File: src/rtl/bank_pkg.sv
// Shared definitions for the tile-cache refill path and the tag-compare stage.
package bank_pkg;

    localparam int NUM_BANKS = 4;
    localparam int RR_W      = $clog2(NUM_BANKS);
    localparam int TAG_W     = 9;
    localparam logic [TAG_W-1:0] INVALID_TAG = '1;

    typedef enum logic [1:0] {
        IDLE,
        REQ,
        DATA,
        DONE
    } refill_state_t;

    typedef logic [NUM_BANKS-1:0] bank_sel_t;

endpackage

File: src/rtl/bank_victim_sel.sv
// Victim choice: lowest-index invalid bank, otherwise the round-robin bank.
module bank_victim_sel
    import bank_pkg::*;
(
    input  logic [NUM_BANKS-1:0] bank_valid_i,
    input  logic [RR_W-1:0]      rr_i,
    output bank_sel_t            victim_o,
    output logic                 from_rr_o
);

    always_comb begin
        victim_o  = '0;
        from_rr_o = 1'b0;
        if (&bank_valid_i) begin
            victim_o  = bank_sel_t'(1 << rr_i);
            from_rr_o = 1'b1;
        end else begin
            // Walk downward so the lowest invalid index is the last one written.
            for (int i = NUM_BANKS - 1; i >= 0; i--) begin
                if (!bank_valid_i[i]) begin
                    victim_o = bank_sel_t'(1 << i);
                end
            end
        end
    end

endmodule

File: src/rtl/bank_refill.sv
// Miss-side refill controller: picks a victim bank, fetches one burst, writes it
// into the bank and publishes the new per-bank tags.
module bank_refill
    import bank_pkg::NUM_BANKS, bank_pkg::RR_W, bank_pkg::bank_sel_t,
           bank_pkg::refill_state_t, bank_pkg::IDLE, bank_pkg::REQ,
           bank_pkg::DATA, bank_pkg::DONE;
#(
    parameter  int TAG_W  = 9,
    parameter  int DATA_W = 32,
    parameter  int BEATS  = 16,
    localparam int OFF_W  = $clog2(BEATS)
) (
    input  logic                   clk,
    input  logic                   rst,
    input  logic                   miss_valid,
    input  logic [TAG_W-1:0]       miss_tag,
    output logic                   miss_ready,
    output logic                   mem_req,
    output logic [TAG_W+OFF_W-1:0] mem_addr,
    input  logic                   mem_gnt,
    input  logic                   mem_rvalid,
    input  logic [DATA_W-1:0]      mem_rdata,
    output logic                   wr_en,
    output logic [NUM_BANKS-1:0]   wr_bank,
    output logic [OFF_W-1:0]       wr_offset,
    output logic [DATA_W-1:0]      wr_data,
    output logic [TAG_W-1:0]       bank0_tag,
    output logic [TAG_W-1:0]       bank1_tag,
    output logic [TAG_W-1:0]       bank2_tag,
    output logic [TAG_W-1:0]       bank3_tag,
    output logic [NUM_BANKS-1:0]   bank_valid,
    output logic                   fill_done,
    output logic [NUM_BANKS-1:0]   fill_bank
);

    localparam logic [TAG_W-1:0] INV_TAG  = '1;
    localparam logic [OFF_W-1:0] LAST_OFF = OFF_W'(BEATS - 1);

    refill_state_t        state_q, state_d;
    logic [TAG_W-1:0]     tags_q [NUM_BANKS];
    logic [NUM_BANKS-1:0] valid_q;
    logic [RR_W-1:0]      rr_q;
    logic [OFF_W-1:0]     cnt_q;
    logic [TAG_W-1:0]     tag_q;
    bank_sel_t            victim_q;
    logic                 from_rr_q;

    logic                 wr_en_q;
    bank_sel_t            wr_bank_q;
    logic [OFF_W-1:0]     wr_offset_q;
    logic [DATA_W-1:0]    wr_data_q;

    logic                 accept;
    logic                 last_beat;
    bank_sel_t            dup_sel;
    logic                 dup_hit;
    bank_sel_t            vsel;
    logic                 vfrom_rr;

    bank_victim_sel u_victim (
        .bank_valid_i (valid_q),
        .rr_i         (rr_q),
        .victim_o     (vsel),
        .from_rr_o    (vfrom_rr)
    );

    always_comb begin
        dup_sel = '0;
        for (int i = 0; i < NUM_BANKS; i++) begin
            dup_sel[i] = valid_q[i] && (tags_q[i] == miss_tag);
        end
        dup_hit = |dup_sel;
    end

    always_comb begin
        state_d    = state_q;
        miss_ready = (state_q == IDLE);
        accept     = miss_valid && miss_ready;
        last_beat  = (state_q == DATA) && mem_rvalid && (cnt_q == LAST_OFF);
        case (state_q)
            IDLE: begin
                if (accept) begin
                    if (dup_hit) begin
                        state_d = DONE;
                    end else if (miss_tag != INV_TAG) begin
                        state_d = REQ;
                    end
                end
            end
            REQ:     if (mem_gnt) state_d = DATA;
            DATA:    if (last_beat) state_d = DONE;
            DONE:    state_d = IDLE;
            default: state_d = IDLE;
        endcase
    end

    always_ff @(posedge clk) begin
        if (rst) begin
            state_q     <= IDLE;
            for (int i = 0; i < NUM_BANKS; i++) tags_q[i] <= INV_TAG;
            valid_q     <= '0;
            rr_q        <= '0;
            cnt_q       <= '0;
            tag_q       <= '0;
            victim_q    <= '0;
            from_rr_q   <= 1'b0;
            wr_en_q     <= 1'b0;
            wr_bank_q   <= '0;
            wr_offset_q <= '0;
            wr_data_q   <= '0;
        end else begin
            state_q <= state_d;
            wr_en_q <= 1'b0;

            if (accept) begin
                if (dup_hit) begin
                    victim_q  <= dup_sel;
                    from_rr_q <= 1'b0;
                end else if (miss_tag != INV_TAG) begin
                    // Invalidate the victim immediately so tag compare cannot hit stale lines.
                    tag_q     <= miss_tag;
                    victim_q  <= vsel;
                    from_rr_q <= vfrom_rr;
                    valid_q   <= valid_q & ~vsel;
                    for (int i = 0; i < NUM_BANKS; i++) begin
                        if (vsel[i]) tags_q[i] <= INV_TAG;
                    end
                end
            end

            if ((state_q == REQ) && mem_gnt) begin
                cnt_q <= '0;
            end

            if ((state_q == DATA) && mem_rvalid) begin
                wr_en_q     <= 1'b1;
                wr_bank_q   <= victim_q;
                wr_offset_q <= cnt_q;
                wr_data_q   <= mem_rdata;
                cnt_q       <= cnt_q + 1'b1;
            end

            // Publish the tag together with the final write strobe.
            if (last_beat) begin
                valid_q <= valid_q | victim_q;
                for (int i = 0; i < NUM_BANKS; i++) begin
                    if (victim_q[i]) tags_q[i] <= tag_q;
                end
                if (from_rr_q) rr_q <= rr_q + 1'b1;
            end
        end
    end

    assign mem_req    = (state_q == REQ);
    assign mem_addr   = {tag_q, {OFF_W{1'b0}}};
    assign fill_done  = (state_q == DONE);
    assign fill_bank  = fill_done ? victim_q : '0;
    assign wr_en      = wr_en_q;
    assign wr_bank    = wr_bank_q;
    assign wr_offset  = wr_offset_q;
    assign wr_data    = wr_data_q;
    assign bank0_tag  = tags_q[0];
    assign bank1_tag  = tags_q[1];
    assign bank2_tag  = tags_q[2];
    assign bank3_tag  = tags_q[3];
    assign bank_valid = valid_q;

endmodule

File: config.mk
export PLATFORM = asap7
export DESIGN_NAME = bank_refill
export DESIGN_NICKNAME = d
export VERILOG_FILES = /design/src/rtl/bank_pkg.sv /design/src/rtl/bank_victim_sel.sv /design/src/rtl/bank_refill.sv
export SDC_FILE = /design/constraint.sdc
export NUM_CORES = 1
export LEC_CHECK = 0
export ABC_AREA = 1
export BUFFER_PORTS_ARGS = -buffer_cell BUFx2_ASAP7_75t_R
export CAP_MARGIN = 30
export CELL_PAD_IN_SITES_DETAIL_PLACEMENT = 1
export CELL_PAD_IN_SITES_GLOBAL_PLACEMENT = 2
export CORE_AREA = 1 1 14.4 17.9
export CORNER = BC
export DETAILED_ROUTE_END_ITERATION = 8
export DIE_AREA = 0 0 15.4 18.9
export PLACE_DENSITY_LB_ADDON = 0.1
export SLEW_MARGIN = 20
export SYNTH_ARGS = -nofsm -noshare
export SYNTH_HDL_FRONTEND = slang
export SYNTH_SLANG_ARGS = --single-unit
File: constraint.sdc
# times in ps, capacitances in fF
create_clock -name clk -period 760 [get_ports clk]
set_clock_uncertainty 20 [all_clocks]
set_input_delay 76 -clock clk [delete_from_list [all_inputs] [get_ports clk]]
set_output_delay 76 -clock clk [all_outputs]
set_load 0.5 [all_outputs]
# Word level (Yosys, flattened, before mapping)
# Memories as Yosys holds them, arrays and structs flattened.
# Cells that the tools add are included.
# Widths: inputs -> output; s select.
totals:
  regBits: 67
  latch_bits: 0
  ramBits: 36
  romBits: 0
  elab_cells: 135
  mem_count: 1
mem_list:
  columns: ["memory", "depth", "width", "rd", "rd_clocked_by_memory_dff", "write_ports", "line", "text"]
  rows:
  - ["tags_q", 4, 9, 4, 0, 4, "bank_refill.sv:40", "logic [TAG_W-1:0] tags_q [NUM_BANKS];"]
op_classes:
  add_sub_neg: 2
  mul: 0
  div: 0
  n_lt_le_gt_ge: 0
  n_eq_ne: 14
  n_shift: 1
  n_mux: 74
  bitwise_logic: 12
  reduce_logical: 20
op_table:
  columns: ["cell", "n"]
  rows:
  - ["$mux 9", 8]
  - ["$mux 4", 14]
  - ["$mux 1", 46]
  - ["$eq 9x9->1", 4]
  - ["$mux 2", 5]
  - ["$ne 9x9->1 const B", 1]
  - ["$logic_and 1x1->1", 8]
  - ["$or 1x1->1", 8]
  - ["$pmux 2 s4", 1]
  - ["$reduce_and 4->1", 2]
  - ["$reduce_bool 2->1", 4]
  - ["$reduce_and 3->1", 2]
  - ["$add 4x1->4 const B", 1]
  - ["$and 4x4->4", 1]
  - ["$eq 2x2->1 const B", 2]
  - ["$eq 4x4->1 const B", 1]
  - ["$ne 2x1->1 const B", 2]
  - ["$ne 2x2->1 const B", 2]
  - ["$not 4->4", 1]
  - ["$or 4x4->4", 1]
  - ["$reduce_and 2->1", 2]
  - ["$reduce_or 4->1", 1]
  - ["$shl 1x2->4 const A", 1]
  - ["$ne 3x1->1 const B", 1]
  - ["other kinds (4)", 4]

# Logic depth before layout (Yosys ltp)
logic_depth:
  depth_word: 13
  mapped_depth: 12
  ltp_nobuf: 10

# Modules after synthesis
# From an unflattened synthesis, not the netlist that was laid out.
hier_totals:
  hier_cells: 595
  hier_area_um2: 77.464
by_module_without_submodules:
  columns: ["mod", "n_inst", "cells_per_inst", "area_each_um2"]
  rows:
  - ["bank_refill", 1, 577, 75.685]
  - ["bank_victim_sel", 1, 18, 1.779]

# Worst setup path after synthesis
# OpenSTA, ideal clock, no wires.
synth_path:
  path_type: "in2reg"
  startpoint: "input port miss_tag[2]"
  endpoint: "register tag_q[4]"
  setup_ps: 15.3
  arrival_time_ps: 247.2
  required_ps: 724.7
  setup_slack_ps: 477.5
  cell_stages: 12
  cell_sequence: "BUFx3 -> XOR2x2 -> NAND2x1 -> NOR2x1 -> NAND3x1 -> NAND2x2 -> NOR2x2 -> AND2x4 -> INVx3 -> BUFx6f -> AO21x1 -> AOI21x1"
synth_via:
  elab_chain_len: 5
  elab_cells_between_ends: 12
  classes_between: "eq/ne (5); bitwise (1); reduce/logical (6)"
synth_rtl:
  columns: ["element", "line", "text"]
  rows:
  - ["from (decl)", "bank_refill.sv:16", "input logic [TAG_W-1:0] miss_tag,"]
  - ["$eq 9x9->1", "bank_refill.sv:70", "dup_sel[i] = valid_q[i] && (tags_q[i] == miss_tag);"]
  - ["$logic_and 1x1->1", "bank_refill.sv:70", null]
  - ["$reduce_or 4->1", "bank_refill.sv:72", "dup_hit = |dup_sel;"]
  - ["$not 1->1 (no line)", null, null]
  - ["$reduce_and 3->1 (no line) *", null, null]
  - ["to (signal assigned)", "bank_refill.sv:121", "tag_q <= miss_tag;"]
  - ["to (decl)", "bank_refill.sv:44", "logic [TAG_W-1:0] tag_q;"]
# Mark *: on every way between the ends. The rest lies on a longest branch, timed or not.
# A chain may end at the register's enable or synchronous reset.

==> flow_summary_export.csv <==
group,metric,value,unit
status,outcome,"completed",
worst_setup_path,worstReg2RegEnd,"tags_q[2][6]$_SDFFE_PP1P_",
route,dr.first_iter.drc_count,78,
grt,grt_pass1_vias,5411,
clock_tree,insertion_delay,51,ps
worst_setup_path,worstPathArrival,397,ps
route,via_count,5267,
grt,busiest_layer,"M3",
worst_setup_path,crit_slowest_cell,"DFFHQNx1",
layout,drive_gt1_frac,0.4512,
clock_tree,clk_path_buf_depth,2,
worst_setup_path,cp_max_fo,45,
timing,fin_crit_sh,0.4999,
clock_tree,root_buffer,"BUFx4",
power,leakage,0.05964,uW
hold_path,hold_class,"reg2reg",
timing,slew_headroom,0.6272,
route,antenna_left,0,
layout,final_cells,851,
grt,m4_usage,0.02091,
hold_path,whs_path_depth,1,
worst_setup_path,slowest_delay,55,ps
place,gp_congestion,0.5385,
floorplanning,dieWidth,15.40,um
floorplanning,core_area,223.3,um^2
flow_run,drv_cap,0,
route,post_drt_via_cell_ratio,6.189,
grt,use_m3,0.1678,
route,wirelength,1844,um
floorplanning,dieArea,291.1,um^2
place,placed_cells,836,
layout,syn_to_final_growth,16.09,%
clock_tree,clkTransAtPathRegs,22,ps
clock_tree,cts_tree,"done",
floorplanning,start_util,0.3446,
place,io_buffers,142,
floorplanning,num_rows,62,
logic_synthesis,syn_area,76.94,um^2
grt,grt_max_degree,53,
power,power.density,6208,nW/um^2
layout,n_antenna_cell,0,
worst_setup_path,crit_chain,"INVx3 -> NOR2x2 -> NAND2x2 -> INVx4 -> AND3x1 -> AND3x4 -> AOI21x1 -> AOI21x1 -> OAI21x1",
worst_setup_path,worstSetupPathType,"reg2reg",
worst_setup_path,reg2reg_depth,9,
grt,m2_usage,0.1569,
grt,gr-total-overflow,0,
logic_synthesis,ys_warn_count,1,
worst_setup_path,path_buf_inv,2,
grt,grt_pass1_wl,2850,um
hold_path,hold_start,"victim_q[3]$_SDFFE_PP0P_",
grt,track_usage,0.07761,
timing,setup_violations,0,
timing,worst_pin_slew,119.3,ps
worst_setup_path,start_kind,"flop",
clock_tree,cts_sinks,103,
route,drc,0,
logic_synthesis,yosysSeqAreaShare,0.3904,
layout,nNetsFinal,769,
place,hpwl,1437,um
route,post_drt_wl_per_cell,2.167,um
logic_synthesis,yosysUniqueCellTypes,30,
timing,timing.fmax,2632,MHz
clock_tree,ctsHoldBuffers,0,
clock_tree,ctsResizeCount,0,
timing,fin_setup_tns,0,ps
logic_synthesis,syn_avg_cell_area,0.1272,um^2
clock_tree,cts_setup_buffers,0,
worst_setup_path,timing.rr.start,"state_q[0]$_SDFFE_PP0P_",
worst_setup_path,cp_common_cell,"AOI21x1",
timing,rsz0062_at_grt,"false",
route,firstDrtPassIters,4,
floorplanning,ios,147,
clock_tree,htreeDepth,3,
floorplanning,die_y,18.90,um
hold_path,holdPathEnd,"victim_q[3]$_SDFFE_PP0P_",
worst_setup_path,r2r_slack,380,ps
logic_synthesis,syn_inst,605,
timing,final.min_clock_period,379.9,ps
power,ir_drop,1860,uV
timing,finalHoldViolations,0,
clock_tree,numCtsBuffers,9,
worst_setup_path,worstPathRequired,777,ps
worst_setup_path,cpLargestDelayFamily,"simple AND/OR/NAND/NOR gates",
layout,fill_cells,1407,
worst_setup_path,endpoint_kind,"flop",
logic_synthesis,ys_ff_latch,103,
timing,slew_viol_final,0,
metal layers:
layer  share of wire  routed length (um)  vias up
M7                 0                   0        -
M6                 0                   0        0
M5             0.043                  80        0
M4             0.052                  96       88
M3              0.52                 951      210
M2              0.39                 716     2844
M1                 -                   -     2125
how the worst max path moves through the flow:
stage,start,to,slack [ps],cells past startpoint
2_1_floorplan,miss_tag[2],tag_q[4]$_SDFFE_PP0P_,477,12
3_3_place_gp,mem_rvalid,tags_q[1][1]$_SDFFCE_PN1P_,370,8
3_5_place_dp,mem_rvalid,tags_q[1][5]$_SDFFCE_PN1P_,367,8
4_1_cts,state_q[0]$_SDFFE_PP0P_,tags_q[2][5]$_SDFFE_PP1P_,374,9
5_1_grt,state_q[0]$_SDFFE_PP0P_,tags_q[2][6]$_SDFFE_PP1P_,353,9
6_report,state_q[0]$_SDFFE_PP0P_,tags_q[2][6]$_SDFFE_PP1P_,380,9
Yosys cell counts:
cell      count  share of area
AND2x4        2         0.0038
XOR2x2       32          0.067
OA211x2       4         0.0061
AO21x1       18          0.020
NAND2x1      25          0.028
AND3x1       19          0.022
AND3x4        1         0.0027
BUFx6f        7          0.013
NAND2x2       3         0.0057
BUFx3         8         0.0091
XNOR2x2       4         0.0083
INVx4         1         0.0011
AND2x2       30          0.034
AND4x1        1         0.0013
OAI21x1      15          0.023
NAND3x1       7          0.015
INVx2         3         0.0023
INVx3         2         0.0019
DFFHQNx1    103           0.39
BUFx2        21          0.020
NOR3x1        3         0.0063
INVx1       115          0.065
AOI21x1      58          0.088
OA21x2       85           0.11
BUFx4f        3         0.0045
TIELOx1       1        0.00057
AO32x1        1         0.0015
NOR2x2        3         0.0057
AOI22x1       9          0.017
NOR2x1       21          0.024
cell families after synthesis:
family                 count (synthesis)  synth area share
AO/OA/AOI/OAI                        190            0.2685
buffers and inverters                160            0.1175
AND/OR/NAND/NOR                      115            0.1480
flip-flops                           103            0.3904
XOR/XNOR                              36           0.07504
other                                  1         0.0005685
registers in the layout, indices dropped and copies added, names as in the netlist:
register    count
tags_q         36
wr_data        32
tag_q           9
bank_valid      4
cnt_q           4
victim_q        4
wr_bank         4
wr_offset       4
rr_q            2
state_q         2
from_rr_q       1
wr_en           1
worst reg2reg max path: stages, from the launching register on:
cell	delay, ps
DFFHQNx1	55
INVx3	15
NOR2x2	13
NAND2x2	54
INVx4	53
AND3x1	44
AND3x4	33
AOI21x1	43
AOI21x1	25
OAI21x1	11
stage by stage:
step	utilization	cell area (um^2)	setup WS, ps	hold slack [ps]	power (uW)
floorplan	-	77.07	477.5	15.15	400.2
global route	0.4000	89.32	353.0	19.05	574.1
detailed placement	0.3920	87.52	366.6	16.34	440.8
CTS	0.4000	89.32	374.3	16.73	559.9
global placement	0.3920	87.52	369.6	15.98	439.7
finish	0.4000	89.32	380.1	16.42	554.5
report_power, final:
group	leakage [uW]	internal, uW	switching [uW]	total, uW
Sequential	0.0156	246	19.5	265
Clock	0.00146	52.4	72.4	125
Combinational	0.0426	78.8	85.8	165
layout make-up:
type	instances	area [um^2]	share of cell area
clock buffer	11	1.473	0.01649
clock inverter	4	0.3208	0.003591
inverter	121	5.438	0.06089
multi-input combinational	341	37.82	0.4234
sequential	103	30.03	0.3363
tap	124	3.616	0.04048
tie	4	0.1750	0.001959
timing repair buffer	143	10.44	0.1169
cells in the final DEF (no fill, tap or decap):
cell and count:
AND2x2 30, AND2x4 2, AND3x1 19, AND3x4 1
AND4x1 1, AO21x1 18, AO32x1 1, AOI21x1 58
AOI22x1 9, BUFx2 142, BUFx24 1, BUFx3 1
BUFx4 9, BUFx4f 1, DFFHQNx1 103, INVx1 115
INVx2 3, INVx3 5, INVx4 1, INVx5 1
NAND2x1 25, NAND2x2 3, NAND3x1 7, NOR2x1 21
NOR2x2 3, NOR3x1 3, OA211x2 4, OA21x2 85
OAI21x1 15, TIELOx1 4, XNOR2x2 4, XOR2x2 32
Power figures use the tool's default switching activity.
